==> config.mk <==
export PLATFORM = asap7
export DESIGN_NAME = pipe_stage_buf
export DESIGN_NICKNAME = d
export VERILOG_FILES = /design/src/rtl/pipe_pkg.sv /design/src/rtl/pb_sat_counter.sv /design/src/rtl/pipe_stage_buf.sv
export SDC_FILE = /design/constraint.sdc
export NUM_CORES = 1
export LEC_CHECK = 0
export BUFFER_PORTS_ARGS = -buffer_cell BUFx4_ASAP7_75t_R
export CAP_MARGIN = 15
export CORE_UTILIZATION = 51
export CORNER = BC
export CTS_CLUSTER_SIZE = 30
export DETAILED_ROUTE_END_ITERATION = 16
export GPL_TIMING_DRIVEN = 1
export PLACE_DENSITY = 0.73
export SYNTH_ARGS = -nofsm -noshare
export SYNTH_HDL_FRONTEND = slang
export SYNTH_SLANG_ARGS = --single-unit
==> constraint.sdc <==
# times in ps, capacitances in fF
create_clock -name clk -period 231 [get_ports clk]
set_input_delay 0 -clock clk [delete_from_list [all_inputs] [get_ports clk]]
set_output_delay 0 -clock clk [all_outputs]
set_load 1 [all_outputs]
==> src/rtl/pipe_pkg.sv <==
// pipe_pkg: shared pipeline types, stage indices and inter-stage payload layouts.
package pipe_pkg;

    typedef enum logic [1:0] {PB_EMPTY, PB_ONE, PB_TWO} pb_state_e;

    localparam logic STOP    = 1'b1;
    localparam logic NO_STOP = 1'b0;

    localparam int PIPE_STAGE_NUM = 6;
    localparam int IF_STAGE  = 0;
    localparam int ID_STAGE  = 1;
    localparam int EX_STAGE  = 2;
    localparam int MEM_STAGE = 3;
    localparam int WB_STAGE  = 4;

    typedef struct packed {
        logic [31:0] pc;
        logic [31:0] instr;
    } if_id_pl_t;

    typedef struct packed {
        logic [31:0] pc;
        logic [4:0]  rd;
        logic        wreg;
        logic [31:0] op_a;
        logic [31:0] op_b;
        logic [15:0] ctrl;
    } id_ex_pl_t;

    typedef struct packed {
        logic [31:0] pc;
        logic [4:0]  rd;
        logic        wreg;
        logic [31:0] wdata;
        logic [31:0] addr;
        logic [7:0]  ctrl;
    } ex_mem_pl_t;

    typedef struct packed {
        logic [4:0]  rd;
        logic        wreg;
        logic [31:0] wdata;
    } mem_wb_pl_t;

endpackage

==> src/rtl/pb_sat_counter.sv <==
// pb_sat_counter: saturating up-counter with synchronous clear taking priority over increment.
module pb_sat_counter #(
    parameter int CNT_W = 16
) (
    input  logic             clk,
    input  logic             rstn,
    input  logic             inc,
    input  logic             clr,
    output logic [CNT_W-1:0] cnt
);

    always_ff @(posedge clk or negedge rstn) begin
        if (!rstn)
            cnt <= '0;
        else if (clr)
            cnt <= '0;
        else if (inc && !(&cnt))
            cnt <= cnt + 1'b1;
    end

endmodule

==> src/rtl/pipe_stage_buf.sv <==
// pipe_stage_buf: elastic 2-entry skid buffer between pipeline stages with legacy stall,
// flush and saturating bubble/back-pressure counters.
module pipe_stage_buf
    import pipe_pkg::*;
#(
    parameter int DATA_W       = 128,
    parameter int STAGE_NUM    = PIPE_STAGE_NUM,
    parameter int STAGE_IDX    = MEM_STAGE,
    parameter bit ZERO_INVALID = 1'b1,
    parameter int CNT_W        = 16
) (
    input  logic                 clk,
    input  logic                 rstn,
    input  logic                 in_valid,
    output logic                 in_ready,
    input  logic [DATA_W-1:0]    in_data,
    output logic                 out_valid,
    input  logic                 out_ready,
    output logic [DATA_W-1:0]    out_data,
    input  logic [STAGE_NUM-1:0] stall,
    input  logic                 flush,
    input  logic                 cnt_clr,
    output logic [CNT_W-1:0]     bubble_cnt,
    output logic [CNT_W-1:0]     bp_cnt,
    output logic [1:0]           occ
);

    pb_state_e         state, state_nxt;
    logic [DATA_W-1:0] main_q, main_nxt, skid_q, skid_nxt;
    logic              in_ready_q;
    logic              up_run, dn_run, push, pop;
    logic              unused_stall;

    assign unused_stall = ^stall;
    assign up_run    = (stall[STAGE_IDX-1] == NO_STOP);
    assign dn_run    = (stall[STAGE_IDX] == NO_STOP);
    assign in_ready  = in_ready_q;
    assign out_valid = (state != PB_EMPTY);
    assign push      = in_valid && in_ready_q && up_run;
    assign pop       = out_valid && out_ready && dn_run;
    assign out_data  = (ZERO_INVALID && !out_valid) ? '0 : main_q;
    assign occ       = (state == PB_TWO) ? 2'd2 : (state == PB_ONE) ? 2'd1 : 2'd0;

    // in_data is only routed into storage under push, so X on an idle bus never lands.
    always_comb begin
        state_nxt = state;
        main_nxt  = main_q;
        skid_nxt  = skid_q;
        if (flush) begin
            state_nxt = PB_EMPTY;
            main_nxt  = '0;
            skid_nxt  = '0;
        end else begin
            case (state)
                PB_EMPTY: begin
                    state_nxt = push ? PB_ONE : PB_EMPTY;
                    main_nxt  = push ? in_data : main_q;
                end
                PB_ONE: begin
                    state_nxt = (push && !pop) ? PB_TWO : (!push && pop) ? PB_EMPTY : PB_ONE;
                    main_nxt  = (push && pop) ? in_data : main_q;
                    skid_nxt  = (push && !pop) ? in_data : skid_q;
                end
                PB_TWO: begin
                    state_nxt = pop ? PB_ONE : PB_TWO;
                    main_nxt  = pop ? skid_q : main_q;
                end
                default: state_nxt = PB_EMPTY;
            endcase
        end
    end

    always_ff @(posedge clk or negedge rstn) begin
        if (!rstn) begin
            state      <= PB_EMPTY;
            main_q     <= '0;
            skid_q     <= '0;
            in_ready_q <= 1'b1;
        end else begin
            state      <= state_nxt;
            main_q     <= main_nxt;
            skid_q     <= skid_nxt;
            in_ready_q <= (state_nxt != PB_TWO);
        end
    end

    pb_sat_counter #(.CNT_W(CNT_W)) u_bubble_cnt (
        .clk  (clk),
        .rstn (rstn),
        .inc  (!out_valid && out_ready && dn_run),
        .clr  (cnt_clr),
        .cnt  (bubble_cnt)
    );

    pb_sat_counter #(.CNT_W(CNT_W)) u_bp_cnt (
        .clk  (clk),
        .rstn (rstn),
        .inc  (out_valid && !(out_ready && dn_run)),
        .clr  (cnt_clr),
        .cnt  (bp_cnt)
    );

endmodule

Word level (Yosys, flattened, before mapping)
Index checks and enable logic that the tools add are counted.
Storage, ports and cells
  register bits after elaboration: 291
  output and inout port bits: 164
  logic and storage cells: 67
Cells by class
  reduce and logical (&&, ||, !) cells: 30
  mux-type cells: 21
  equality and inequality tests: 6
  bitwise operators: 2
  $add $sub $neg: 2
Operators with widths (count)
  $mux 128: 8
  $pmux 128 s3: 1
  $mux 16: 4
  $add 16x1->16 const B: 2
  $reduce_and 16->1: 2
  $logic_and 1x1->1: 13
  $reduce_bool 2->1: 5
  $mux 2: 4
  $logic_not 1->1: 6
  $ne 3x3->1 const B: 2
  $pmux 2 s3: 1
  $reduce_and 4->1: 1
  $reduce_bool 4->1: 1
  $mux 1: 3
  $ne 3x2->1 const B: 1
  $eq 2x1->1 const B: 1
  $eq 2x2->1 const B: 1
  $logic_not 2->1: 1
  $ne 2x2->1 const B: 1
  $not 1->1: 2
  $reduce_and 2->1: 1

Depth between registers and ports, before layout
Gate-level depths: netlist of run 1.
  word-level depth: 9
  gate-level depth with buffers: 10
  depth with buffers taken out: 6

Modules after synthesis
A second synthesis of run 1 with hierarchy kept.
Second synthesis, totals
  cells, all modules: 1621
  area, all modules: 228.410 µm²
Modules (own cells, without submodules)
  pipe_stage_buf: instances 1, area each 201.408 µm², cells each 1435
  pb_sat_counter: instances 2, area each 13.501 µm², cells each 93

Worst setup path after synthesis of run 1
Ideal clock, no wire load.
  path kind: flip-flop to flip-flop
  from: reg u_bp_cnt.cnt[7]
  to: reg u_bp_cnt.cnt[1]
  slack: 23.2 ps
  stages on the path, launching flop included: 6
  buffers on the path: 0
  arrival: 193.1 ps
  setup time: 14.6 ps
  path through: DFFASRHQNx1 -> OR5x1 -> OR5x1 -> AND3x1 -> XNOR2x2 -> AND2x2
On the way
  cells in the longest elaborated chain, start to end: 4
Ends and longest elaborated chain
  start: declaration: RTL line pb_sat_counter.sv:9  | output logic [CNT_W-1:0] cnt
  start signal: assignment: RTL line pb_sat_counter.sv:18  | cnt <= cnt + 1'b1;
  $reduce_and 16->1: RTL line pb_sat_counter.sv:17  | else if (inc && !(&cnt))
  $logic_not 1->1: RTL line pb_sat_counter.sv:17
  $logic_and 1x1->1: RTL line pb_sat_counter.sv:17
  $reduce_bool 2->1 (no source line)
No other way between the ends.
A chain may end at the register's enable or synchronous reset.

Worst setup path after layout of run 1
  from: reg state[0]
  to: reg main_q[105]
On the way
  cells in the longest elaborated chain, start to end: 6
Ends and longest elaborated chain
  start: declaration: RTL line pipe_stage_buf.sv:28  | pb_state_e state, state_nxt;
  start signal: assignment: RTL line pipe_stage_buf.sv:80  | state <= state_nxt;
  $reduce_bool 2->1: RTL line pipe_stage_buf.sv:38  | assign out_valid = (state != PB_EMPTY);
  $logic_and 1x1->1 (2 in series): RTL line pipe_stage_buf.sv:40  | assign pop = out_valid && out_ready && dn_run;
  $logic_and 1x1->1: RTL line pipe_stage_buf.sv:61  | main_nxt = (push && pop) ? in_data : main_q;
  $ne 3x2->1 (no source line)
  $reduce_and 4->1 (no source line)
  end signal: assignment: RTL line pipe_stage_buf.sv:81  | main_q <= main_nxt;
  end: declaration: RTL line pipe_stage_buf.sv:29  | logic [DATA_W-1:0] main_q, main_nxt, skid_q, skid_nxt;
Parallel ways exist; a longest one is shown, timed or not.

==> flow_summary.toml, run 1 <==
[timing]
finalCriticalPeriod_ps = 239
whs_ps = 6.54
fin_skew_ps = 5.00
finalWorstSetupSlack_ps = -7.75
maxSlewViolCount = 0
fin_tns_setup_ps = -122
tightest_slew_ps = 219
fmax_ghz = 4.19
finalCritPeriodShare = 1.03
hold_violations = 0
setup_viol = 36
relSlewSlack = 0.314
rsz0062_at_grt = "true"

[yosys]
seq_area_frac_synth = 0.507
syn_avg_cell_area_um2 = 0.161
syn_area_um2 = 218
ys_warn_count = 1
ys_ff_latch = 291
postSynthCellCount = 1353
synth_cell_types = 30

[finish]
multi_input_area_um2 = 92.8
final_cell_mix = "BUFx2 (680), DFFASRHQNx1 (291), TIEHIx1 (291)"
syn_to_final_growth_pct = 52.4
nFillCells = 1653
drive_gt1_frac = 0.510
layout_commonest_cell = "BUFx2"
layout.area.seq_um2 = 110
post_layout_nonfiller_instances = 2819
antenna-diode-count = 0
layout.nets = 2784

[worst_hold_path]
min-delay-start = "out_ready"
min_path_type = "in -> reg"

[place]
place_congestion = 0.560
dp_hpwl_um = 3490
port_buffers = 299
dp_slack_ps = 0.322
dp.cells = 2037

[clocking]
cts.sinks = 291
clk_pin_slew_ps = 11
cts_made_buffers = 35
htree_levels = 2
root_buffer = "BUFx4"
cts_tree = "done"
clock_latency_ps = 73
clock_path_buffers = 3

[detailed_routing]
initialDrtViolationCount = 425
postRouteAntennaNets = 0
top_layer = "M7"
firstDrtPassIters = 5
wl_m4_um = 905
route.detailed.drc = 0
routed_via_density = 7.00
wire_per_inst_um = 2.34
wl_m2_um = 1980
wirelength_um = 6590
route.m3.wl_um = 3440
vias = 19700

[floorplanning]
fp.dieArea_um2 = 513
num_rows = 76
start_util = 0.514
core_area_um2 = 423
dieWidth_um = 22.7
chipHeight_um = 22.7
io_pins = 304

[status]
violations = "negative setup slack"
status = "finished, violations left"

[setup_path]
startpoint_type = "flip-flop"
end_kind = "flip-flop"
cp.arrival_ps = 292
rr_startpoint = "state[0]"
worstPathMaxFanout = 26
setup.worst_path.class = "reg -> reg"
worstSetupStartpoint = "state[0]"
cp.required_ps = 285

[power]
power_density_mw_per_mm2 = 12300
power_leakage_nw = 164
irDropWorstVdd_mv = 7.31

[global_route]
grt.overflow.total = 0
grt_pass1_vias = 16900
grt_pass1_wl_um = 8990
grt_max_degree = 59
grt_usage = 0.135

[run]
maxCapViolCount = 0
## cells in the mapped netlist
cell	count	area, um2
AO22x1	128	16.8
NOR3x1	3	0.481
AO221x1	1	0.146
AOI21x1	5	0.583
BUFx6f	1	0.146
BUFx4f	1	0.117
OR5x1	7	0.816
AOI211x1	132	23.1
OR2x2	5	0.437
AND2x4	1	0.146
AND4x1	3	0.306
INVx4	1	0.0875
XNOR2x2	12	1.92
AND3x1	14	1.22
OR3x1	10	0.875
OA21x2	4	0.408
NOR2x1	136	11.9
BUFx3	28	2.45
NAND2x1	131	11.5
BUFx2	91	6.63
AO21x1	7	0.612
OAI21x1	10	1.17
INVx1	170	7.44
AO32x1	1	0.117
OR4x1	10	1.02
TIEHIx1	1	0.0437
AND5x1	1	0.117
DFFASRHQNx1	291	110
AND2x2	16	1.40
OA211x2	132	15.4
## report_power, final
part | internal, mW | switching (mW) | total, mW
sequential | 1.28 | 0.0952 | 1.37
clock | 0.957 | 0.697 | 1.65
combinational | 0.564 | 0.500 | 1.06
total | 2.80 | 1.29 | 4.09
## cell type report
type | instances | share of cell area
Tap cell | 152 | 0.0134
Timing Repair Buffer | 1085 | 0.286
Tie cell | 291 | 0.0384
Sequential cell | 291 | 0.333
Inverter | 171 | 0.0228
Clock inverter | 1 | 0.000264
Multi-Input combinational cell | 769 | 0.280
Clock buffer | 59 | 0.0268
## sequential cells by signal, indices dropped and copies added (netlist names)
name / count
main_q: 128
skid_q: 128
u_bp_cnt.cnt: 16
u_bubble_cnt.cnt: 16
state: 2
in_ready: 1
## worst max-delay path, cell delays in order, from the launching register on
cell and delay, ps:
DFFASRHQNx1 45, BUFx3 17, BUFx3 16, NAND2x2 12, BUFx3 19, BUFx6f 20
BUFx6f 25, NAND2x1 13, OA211x2 30, AOI211x1 11
## routing by layer
| layer | GRT usage | up-vias |
|---|---|---|
| M1 | - | 6971 |
| M3 | 0.284 | 1841 |
| M6 | 0 | 2 |
| M4 | 0.0392 | 265 |
| M2 | 0.306 | 10600 |
| M7 | 0 | - |
| M5 | 0.0337 | 2 |
## kinds of logic after synthesis
group / synth area share
AO/OA/AOI/OAI: 0.268
XOR/XNOR: 0.00884
buffers and inverters: 0.0775
flip-flops: 0.507
other: 0.000201
AND/OR/NAND/NOR: 0.139
## through the flow
| step | power [mW] | instance area, um2 | utilization |
|---|---|---|---|
| floorplan | 1.82 | 230 | - |
| global placement | 2.06 | 263 | 0.622 |
| detailed placement | 2.06 | 263 | 0.622 |
| CTS | 3.90 | 308 | 0.727 |
| global route | 4.20 | 332 | 0.784 |
| finish | 4.09 | 332 | 0.784 |
## final timing paths
kind	cells past startpoint	to	slack, ps
max	9	main_q[105]	-8
min	6	state[0]	7
max reg2reg	9	main_q[105]	-8
min reg2reg	1	main_q[79]	45
max in group asynchronous	7	skid_q[16]	114
min in group asynchronous	7	main_q[72]	13
## what timing repair did
item                       CTS  global route
hold buffers               425           244
hold endpoints to repair   574           176
setup buffers                8            31
pin swaps                   10            19
resized for setup           57            51
setup endpoints to repair  162           233
gates cloned                 5             9
Power figures use the tool's default switching activity.
==> run 2: changes to the inputs <==
--- a/config.mk
+++ b/config.mk
@@ -13,6 +13,8 @@
 export DETAILED_ROUTE_END_ITERATION = 16
 export GPL_TIMING_DRIVEN = 1
 export PLACE_DENSITY = 0.73
+export SKIP_LAST_GASP = 1
 export SYNTH_ARGS = -nofsm -noshare
 export SYNTH_HDL_FRONTEND = slang
 export SYNTH_SLANG_ARGS = --single-unit
+export TNS_END_PERCENT = 30
==> flow_summary.toml, run 2 (synthesis results as in run 1) <==
[clocking]
cts.sinks = 291
htree_levels = 2
clock_latency_ps = 72
cts_tree = "done"
root_buffer = "BUFx4"
cts_made_buffers = 35
clock_path_buffers = 3
clk_pin_slew_ps = 12

[worst_hold_path]
min-delay-start = "out_ready"
min_path_type = "in -> reg"
min_delay_worst_endpoint = "state[0]"
hold_depth = 6

[finish]
layout_commonest_cell = "BUFx2"
drive_gt1_frac = 0.503
post_layout_nonfiller_instances = 2797
final_cell_mix = "BUFx2 (680), DFFASRHQNx1 (291), TIEHIx1 (291)"
nFillCells = 1704
fin_area_um2 = 329
syn_to_final_growth_pct = 50.9
layout.nets = 2762
multi_input_area_um2 = 92.4
layout.area.seq_um2 = 110
antenna-diode-count = 0
reg_top3 = "main_q x128, skid_q x128"

[place]
port_buffers = 299
dp_slack_ps = 0.322
place_congestion = 0.560
dp.cells = 2037
dp_hpwl_um = 3490
postPlaceCellArea_um2 = 263

[detailed_routing]
wire_per_inst_um = 2.32
initialDrtViolationCount = 429
route.detailed.drc = 0
postRouteAntennaNets = 0
routed_via_density = 6.97
route.m3.wl_um = 3350
wl_m2_um = 2000
wirelength_um = 6500
firstDrtPassIters = 4
vias = 19500
wl_m4_um = 889

[setup_path]
end_kind = "flip-flop"
cp.required_ps = 285
max_stage_delay_ps = 45
cp.buffers_inverters = 5
setup.worst_path.class = "reg -> reg"
ff2ff_path_depth = 9
r2r_setup_slack_ps = -5
rr_startpoint = "state[0]"
crit_family = "buffers and inverters"
path_common_cell = "BUFx3"
worstPathMaxFanout = 26
startpoint_type = "flip-flop"
cp_num_cells = 9
r2r-end = "main_q[116]"
path_cells = "BUFx3, BUFx3, NAND2x2, BUFx3, BUFx6f, BUFx6f, NAND2x1, OA211x2, AOI211x1"
slowest_stage = "DFFASRHQNx1"
cp.arrival_ps = 290

[floorplanning]
core_area_um2 = 423
dieWidth_um = 22.7
io_pins = 304
num_rows = 76
fp.dieArea_um2 = 513
chipHeight_um = 22.7
start_util = 0.514

[timing]
whs_ps = 5.31
hold_violations = 0
finalCriticalPeriod_ps = 236
fin_skew_ps = 4.86
finalCritPeriodShare = 1.02
finalWorstSetupSlack_ps = -4.58
tightest_slew_ps = 184
maxSlewViolCount = 0
rsz0062_at_grt = "true"
fmax_ghz = 4.24
relSlewSlack = 0.425
setup_viol = 17

[global_route]
grt_pass1_wl_um = 8980
grt_pass1_vias = 16800
grt.overflow.total = 0
grt_usage = 0.135
grt_max_degree = 59

[power]
fin_total_pwr_mw = 4.05
power_density_mw_per_mm2 = 12300
power_leakage_nw = 160
irDropWorstVdd_mv = 6.69

[run]
maxCapViolCount = 0

[status]
violations = "negative setup slack"
status = "finished, violations left"
-- run 2: cell types whose count changed in the layout (fill, tap and decap cells not counted), moves of 4 or more --
cell,before,now
BUFx6f,35,29
NOR2x2,39,33
NOR2x1,97,103
BUFx12f,11,7
BUFx3,64,51
-- run 2: worst min-delay path, stage by stage --
cell	delay [ps]
BUFx2	10
BUFx2	12
BUFx4	18
BUFx2	17
AO32x1	17
AND2x2	13
-- run 2: how the worst max path moves through the flow --
stage                           end  slack (ps)            start
finish                  main_q[116]          -5         state[0]
global route            out_data[4]         -11         state[1]
CTS                    out_data[10]          -4         state[1]
detailed placement       main_q[93]         0.3         state[1]
global placement        main_q[105]           4         state[1]
floorplan           u_bp_cnt.cnt[1]          23  u_bp_cnt.cnt[7]
-- run 2: power breakdown --
part | total [mW] | switching (mW) | internal, mW
Sequential | 1.37 | 0.0933 | 1.28
Clock | 1.65 | 0.694 | 0.957
Combinational | 1.02 | 0.489 | 0.532
-- run 2: final cells by class --
type,instances,share of cell area
clock inverter,1,0.000266
inverter,171,0.0229
multi-input combinational,769,0.281
sequential,291,0.336
clock buffer,59,0.0271
tap,152,0.0135
timing repair buffer,1063,0.280
tie,291,0.0387
-- run 2: what timing repair did --
item,4_1_cts,5_1_grt
endpoints found under the hold margin,574,176
hold buffers,425,244
pin swaps,10,11
endpoints found under the setup margin,162,234
setup buffers,8,12
gates cloned,5,6
resized for setup,55,32
-- run 2: metrics by stage --
step	utilization	TNS [ps]
after detailed placement	0.622	0
after global placement	0.622	0
after floorplan	-	0
after CTS	0.727	-74.5
after global routing	0.776	-867
final	0.776	-23.8
-- run 2: layer usage --
layer / global-route usage / part of all wire / up-vias
M1: - / - / 6927
M2: 0.306 / 0.31 / 10500
M3: 0.283 / 0.52 / 1770
M4: 0.0407 / 0.14 / 267
M5: 0.0329 / 0.040 / 0
M6: 0 / 0 / 0
M7: 0 / 0 / -
